$ cat config.mk
export PLATFORM = ihp-sg13g2
export DESIGN_NAME = modmul_seq_ctrl_flat
export DESIGN_NICKNAME = d
export VERILOG_FILES = /design/src/rtl/modmul_seq_ctrl_if.sv /design/src/rtl/modmul_seq_ctrl.sv /design/src/flat_wrapper.sv
export SDC_FILE = /design/constraint.sdc
export NUM_CORES = 1
export LEC_CHECK = 0
export ABC_AREA = 1
export BUFFER_PORTS_ARGS = -buffer_cell sg13g2_buf_4
export CORE_MARGIN = 35
export CORE_UTILIZATION = 30
export DETAILED_ROUTE_END_ITERATION = 16
export PLACE_DENSITY_LB_ADDON = 0.08
export SKIP_LAST_GASP = 1
export SLEW_MARGIN = 0
export SYNTH_ARGS = -nofsm -noshare
export SYNTH_HDL_FRONTEND = slang
export SYNTH_SLANG_ARGS = --single-unit
$ cat constraint.sdc
create_clock -name clk -period 1.7 [get_ports clk]
set_input_delay 0.17 -clock clk [delete_from_list [all_inputs] [get_ports clk]]
set_output_delay 0.17 -clock clk [all_outputs]
set_load 0.1 [all_outputs]
$ cat src/rtl/modmul_seq_ctrl_if.sv
// Operand/result handshake bundle for the bit-serial modular multiplier sequencer.
// The master issues start/abort and operands; the slave returns status and the product.
interface modmul_seq_ctrl_if #(
  parameter int W  = 4,
  parameter int CW = (W > 2) ? $clog2(W) : 1
);
  logic          start;
  logic          abort;
  logic [W-1:0]  a;
  logic [W-1:0]  b;
  logic [W-1:0]  p;
  logic          ready;
  logic          busy;
  logic [CW-1:0] bit_idx;
  logic          done;
  logic          err;
  logic [W-1:0]  result;

  modport master (
    output start, abort, a, b, p,
    input  ready, busy, bit_idx, done, err, result
  );

  modport slave (
    input  start, abort, a, b, p,
    output ready, busy, bit_idx, done, err, result
  );
endinterface

$ cat src/rtl/modmul_seq_ctrl.sv
// Sequencer for the interleaved (double / conditional-add / reduce) modular multiplier.
// Scans the latched multiplier MSB-first, one bit per clock, yielding (a*b) mod p.
module modmul_seq_ctrl #(
  parameter int W  = 4,
  parameter int CW = (W > 2) ? $clog2(W) : 1
) (
  input  logic              clk,
  input  logic              rst,
  modmul_seq_ctrl_if.slave  bus
);

  typedef enum logic [1:0] {IDLE, RUN, DONE} state_t;

  state_t        state, state_next;
  logic [W-1:0]  a_q, b_q, p_q, acc, result_q;
  logic [CW-1:0] idx_q;
  logic          err_q;

  logic          operand_bad;
  logic          last_bit;
  logic [W:0]    dbl;
  logic [W-1:0]  dbl_red;
  logic [W:0]    sum;
  logic [W-1:0]  sum_red;

  // One step of the interleaved multiply; acc < p keeps both partials below 2p.
  always_comb begin
    operand_bad = (bus.p < W'(2)) || (bus.a >= bus.p);
    last_bit    = (idx_q == '0);
    dbl         = {acc, 1'b0};
    dbl_red     = (dbl >= {1'b0, p_q}) ? W'(dbl - {1'b0, p_q}) : dbl[W-1:0];
    sum         = {1'b0, dbl_red} + (b_q[idx_q] ? {1'b0, a_q} : '0);
    sum_red     = (sum >= {1'b0, p_q}) ? W'(sum - {1'b0, p_q}) : sum[W-1:0];
  end

  always_ff @(posedge clk or posedge rst) begin
    if (rst) state <= IDLE;
    else     state <= state_next;
  end

  // Abort wins over completion on the final RUN edge.
  always_comb begin
    state_next = state;
    case (state)
      IDLE: if (bus.start) state_next = operand_bad ? DONE : RUN;
      RUN: begin
        if (bus.abort)    state_next = IDLE;
        else if (last_bit) state_next = DONE;
      end
      DONE:    state_next = IDLE;
      default: state_next = IDLE;
    endcase
  end

  always_ff @(posedge clk or posedge rst) begin
    if (rst) begin
      a_q      <= '0;
      b_q      <= '0;
      p_q      <= '0;
      acc      <= '0;
      result_q <= '0;
      idx_q    <= '0;
      err_q    <= 1'b0;
    end else begin
      case (state)
        IDLE: begin
          if (bus.start) begin
            a_q <= bus.a;
            b_q <= bus.b;
            p_q <= bus.p;
            if (operand_bad) begin
              err_q    <= 1'b1;
              result_q <= '0;
            end else begin
              acc   <= '0;
              idx_q <= CW'(W - 1);
              err_q <= 1'b0;
            end
          end
        end
        RUN: begin
          if (!bus.abort) begin
            acc <= sum_red;
            if (last_bit) result_q <= sum_red;
            else          idx_q    <= idx_q - 1'b1;
          end
        end
        default: ;
      endcase
    end
  end

  assign bus.ready   = (state == IDLE);
  assign bus.busy    = (state == RUN);
  assign bus.done    = (state == DONE);
  assign bus.bit_idx = idx_q;
  assign bus.err     = err_q;
  assign bus.result  = result_q;

endmodule

$ cat src/flat_wrapper.sv
// flat-port wrapper written by rule: the top's interface ports become plain ports
module modmul_seq_ctrl_flat 
#(
  parameter int W  = 4,
  parameter int CW = (W > 2) ? $clog2(W) : 1
)
  (clk, rst, bus_start, bus_abort, bus_a, bus_b, bus_p, bus_ready, bus_busy, bus_bit_idx, bus_done, bus_err, bus_result);
  modmul_seq_ctrl_if #(.W(W), .CW(CW)) bus_i ();
  input  logic clk;
  input  logic rst;
  input wire logic [$bits(bus_i.start)-1:0] bus_start;
  input wire logic [$bits(bus_i.abort)-1:0] bus_abort;
  input wire logic [$bits(bus_i.a)-1:0] bus_a;
  input wire logic [$bits(bus_i.b)-1:0] bus_b;
  input wire logic [$bits(bus_i.p)-1:0] bus_p;
  output wire logic [$bits(bus_i.ready)-1:0] bus_ready;
  output wire logic [$bits(bus_i.busy)-1:0] bus_busy;
  output wire logic [$bits(bus_i.bit_idx)-1:0] bus_bit_idx;
  output wire logic [$bits(bus_i.done)-1:0] bus_done;
  output wire logic [$bits(bus_i.err)-1:0] bus_err;
  output wire logic [$bits(bus_i.result)-1:0] bus_result;
  assign bus_i.start = bus_start;
  assign bus_i.abort = bus_abort;
  assign bus_i.a = bus_a;
  assign bus_i.b = bus_b;
  assign bus_i.p = bus_p;
  assign bus_ready = bus_i.ready;
  assign bus_busy = bus_i.busy;
  assign bus_bit_idx = bus_i.bit_idx;
  assign bus_done = bus_i.done;
  assign bus_err = bus_i.err;
  assign bus_result = bus_i.result;
  modmul_seq_ctrl #(.W(W), .CW(CW)) u_core (.clk(clk), .rst(rst), .bus(bus_i));
endmodule
==> flow_summary.rst <==
.. list-table::
   :header-rows: 1

   * - Metric
     - Value
   * - Detailed placer's ending HPWL
     - 5.23 mm
   * - Failing checks
     - negative setup slack
   * - Count of state elements after synthesis
     - 25
   * - Post-synth top flop
     - sg13g2_dfrbpq_1
   * - Kind of end point of the critical path
     - register
   * - Setup Crit Path Kind
     - reg2reg
   * - Number of routed nets with antenna violations
     - 0
   * - Slew at the pin closest to its max-slew limit
     - between 0.2 and 0.3 ns
   * - Pins over their fanout limit
     - 0
   * - Inserted tap cell count
     - 0
   * - CP Launch Type
     - register
   * - Count of pins over their slew limit
     - 0
   * - Length of routed wiring on Metal2
     - around 3.4 mm
   * - Die outline height
     - around 170 µm
   * - Post-Route Skew
     - 0.00332 ns
   * - Count of input and output buffers
     - 25
   * - Synth top area share
     - a little over two fifths
   * - Detailed Route WL
     - 6.19 mm
   * - Clock latency at the later pin of the worst-skew pair
     - about 0.19 ns
   * - Crit path arrival time
     - 1.95 ns
   * - Endpoint of the lowest-slack register-to-register path
     - u_core.acc[1]
   * - Syn_nets
     - 226
   * - Hold Startpoint
     - bus_b[0]
   * - Synth cell count leaders
     - 32 x sg13g2_nand2_1, 27 x sg13g2_inv_1, 25 x sg13g2_dfrbpq_1
   * - Period utilization
     - 110%
   * - Global-route usage over all layers
     - 3.06%
   * - Vias after detailed routing
     - 1550
   * - Unrepaired setup endpoints after global routing
     - yes
   * - Area added between synthesis and finish
     - 36.4%
   * - Drt initial violations
     - 45
   * - Global-route wire length before repair
     - roughly 10 mm
   * - Metal4 wire length
     - 28 µm
   * - Relative max-transition margin
     - 89.7%
   * - Effective utilization at floorplan
     - 31.2%
   * - Biggest area contributors in the synthesized netlist
     - sg13g2_dfrbpq_1 43%, sg13g2_nand2_1 8.1%, sg13g2_o21ai_1 7.0%
   * - Largest fanout of any net on the critical path
     - 6
   * - Via density
     - 4.87
   * - Fmax achieved
     - 0.534 GHz
   * - Result of the run
     - finished, violations left
   * - Metal3 WL post-DR
     - about 2.7 mm
   * - Number of antenna diodes
     - 0
   * - Count of different cell masters after synthesis
     - 24
   * - Most frequent cell after synthesis
     - sg13g2_nand2_1
   * - Reg2Reg Depth
     - 18
   * - Min-Delay Path Depth
     - 3
   * - Fin. Hold Viols
     - 0
   * - Placement-stage worst setup slack
     - -0.196 ns
   * - DRC violation count after routing
     - 0
   * - Clock tree buffer depth
     - 2
   * - Clock-pin slew of the registers on the worst-case setup and hold paths
     - 0.05 ns
   * - Fraction of layout cells with a size suffix above 1
     - 21.1%
   * - Endpoint of the worst hold-timing path
     - u_core.b_q[0]
   * - Pin count of the biggest net entering global routing
     - 9
   * - Number of primary I/O pins
     - 26
   * - Number of hold buffers added after CTS
     - 0
   * - Type of the most critical hold path
     - in2reg
   * - Average cell area after synthesis
     - around 14 µm²
   * - Final setup violation count
     - 8
   * - GP Congestion
     - 0.500
   * - Floorplan die width
     - 168 µm
   * - Number of placement rows
     - 25
   * - Number of antenna violations at the first check in global routing
     - 0
   * - Minimum period implied by the final worst setup slack
     - ~1.9 ns
   * - Number of warnings printed during yosys synthesis
     - 1
   * - Setup TNS
     - -1.10 ns
   * - Post-synthesis cell type with the largest combined area
     - sg13g2_dfrbpq_1
   * - Clock tree from TritonCTS
     - done
   * - Sequential cell area fraction in the yosys report
     - 42.7%
   * - Layout Nets
     - 333
   * - Max capacitance violation total
     - 0
   * - Cells after Synth
     - 210
   * - Worst endpoint required time
     - 1.78 ns
   * - Count of H-tree levels built during CTS
     - 2
   * - Reg-to-reg setup timing slack
     - -0.17 ns
   * - Wirelength per Cell
     - 19.5 µm
   * - Number of global-route vias before repair
     - around 1.6k
   * - Final setup margin
     - -0.173 ns
   * - Area of the die
     - 0.0282 mm²
   * - Length of the first detailed-routing pass in iterations
     - 4
   * - Clk sink count
     - 25
   * - Combined area of all synthesized cells
     - 0.00287 mm²
   * - Worst r2r src
     - u_core.acc[0]
   * - Cell at the root of the clock tree
     - sg13g2_buf_4
   * - Number of buffers added by the clock tree synthesis step
     - 5
   * - Fill cell count
     - roughly 630
   * - Area of the core region
     - 0.00921 mm²
   * - Congestion Overflow GR
     - 0
cell usage in the layout (no fill, tap or decap):
cell	count
sg13g2_a21oi_1	8
sg13g2_a21oi_2	7
sg13g2_a22oi_1	3
sg13g2_buf_1	76
sg13g2_buf_2	1
sg13g2_buf_4	30
sg13g2_dfrbpq_1	21
sg13g2_dfrbpq_2	4
sg13g2_inv_1	29
sg13g2_inv_2	2
sg13g2_inv_4	2
sg13g2_mux2_1	4
sg13g2_nand2_1	32
sg13g2_nand2_2	12
sg13g2_nand2b_1	3
sg13g2_nand2b_2	1
sg13g2_nand3_1	20
sg13g2_nand4_1	1
sg13g2_nor2_1	15
sg13g2_nor2_2	4
sg13g2_nor2b_1	5
sg13g2_nor2b_2	3
sg13g2_nor3_1	1
sg13g2_nor3_2	1
sg13g2_o21ai_1	22
sg13g2_or2_1	1
sg13g2_xnor2_1	5
sg13g2_xor2_1	5
worst max path at each step:
| stage | cells after the start | end | from |
|---|---|---|---|
| after global routing | 19 | u_core.acc[1] | u_core.acc[0] |
| after detailed placement | 18 | u_core.acc[1] | u_core.acc[0] |
| final | 18 | u_core.acc[1] | u_core.acc[0] |
| after global placement | 19 | u_core.acc[1] | u_core.acc[0] |
| after floorplan | 16 | u_core.bus.result[0] | u_core.bus.bit_idx[0] |
| after CTS | 18 | u_core.acc[1] | u_core.acc[0] |
area by class of cell:
class                      count  area (µm²)  share of cell area (%)
clock buffer                   5        72.6                    1.85
sequential                    25        1230                    31.5
timing repair buffer         102         924                    23.6
clock inverter                 3        16.3                   0.417
multi-input combinational    153        1490                    38.1
inverter                      30         178                    4.54
critical path, stage by stage (launching register included):
cell	delay [ns]
sg13g2_dfrbpq_2	0.21
sg13g2_inv_4	0.03
sg13g2_nor2_2	0.06
sg13g2_a21oi_2	0.04
sg13g2_nand2_2	0.04
sg13g2_nand3_1	0.15
sg13g2_nand2_2	0.10
sg13g2_nand2_2	0.07
sg13g2_nand2_2	0.04
sg13g2_xor2_1	0.16
sg13g2_xor2_1	0.18
sg13g2_nor2_1	0.08
sg13g2_o21ai_1	0.14
sg13g2_nand2_2	0.09
sg13g2_nand2_2	0.07
sg13g2_nand2_1	0.06
sg13g2_o21ai_1	0.06
sg13g2_nand3_1	0.13
sg13g2_nand2_1	0.06
registers in the layout, summed over array words and instances (netlist names):
register and cells:
u_core.bus.err 1, u_core.b_q 4, u_core.bus.result 4, u_core.a_q 4
u_core.bus.bit_idx 2, u_core.p_q 4, u_core.acc 4, u_core.state 2
per-layer routing:
metal   vias to the layer above  track usage (%)  share of wire (%)
Metal5                        -                0                  0
Metal4                        0                0               0.45
Metal3                       10             5.03                 44
Metal2                      626             7.45                 55
Metal1                      914                -                  -
logic make-up (layout without fill, tap and decap cells):
kind of cell              Yosys count  count (layout)  synth area share [%]
AOI/OAI and AO/OA                  40              40                  13.4
buffers and inverters              32             140                  6.64
xor gates and xnor gates           10              10                  5.06
and+or+nand+nor                    99              99                  29.7
DFF                                25              25                  42.7
muxes                               4               4                  2.53
metrics by stage:
step           util, %  hold WS, ns  instance area, µm²  std cells
3_5_place_dp      39.9        0.283                3680        293
2_1_floorplan        -        0.266                2890        210
6_report          42.5        0.151                3910        318
5_1_grt           42.5        0.151                3910        318
3_3_place_gp      39.9        0.280                3680        293
4_1_cts           42.5        0.146                3910        319
timing repair:
action | 4_1_cts | 5_1_grt
gates resized for setup | 5 | 2
setup buffers | 18 | 2
endpoints found under the setup margin | 8 | 8
pin swaps | 15 | 4
Power is left out: the tool's default activity adds up to more than one toggle a clock period on the data nets, which glitch-free logic cannot reach.
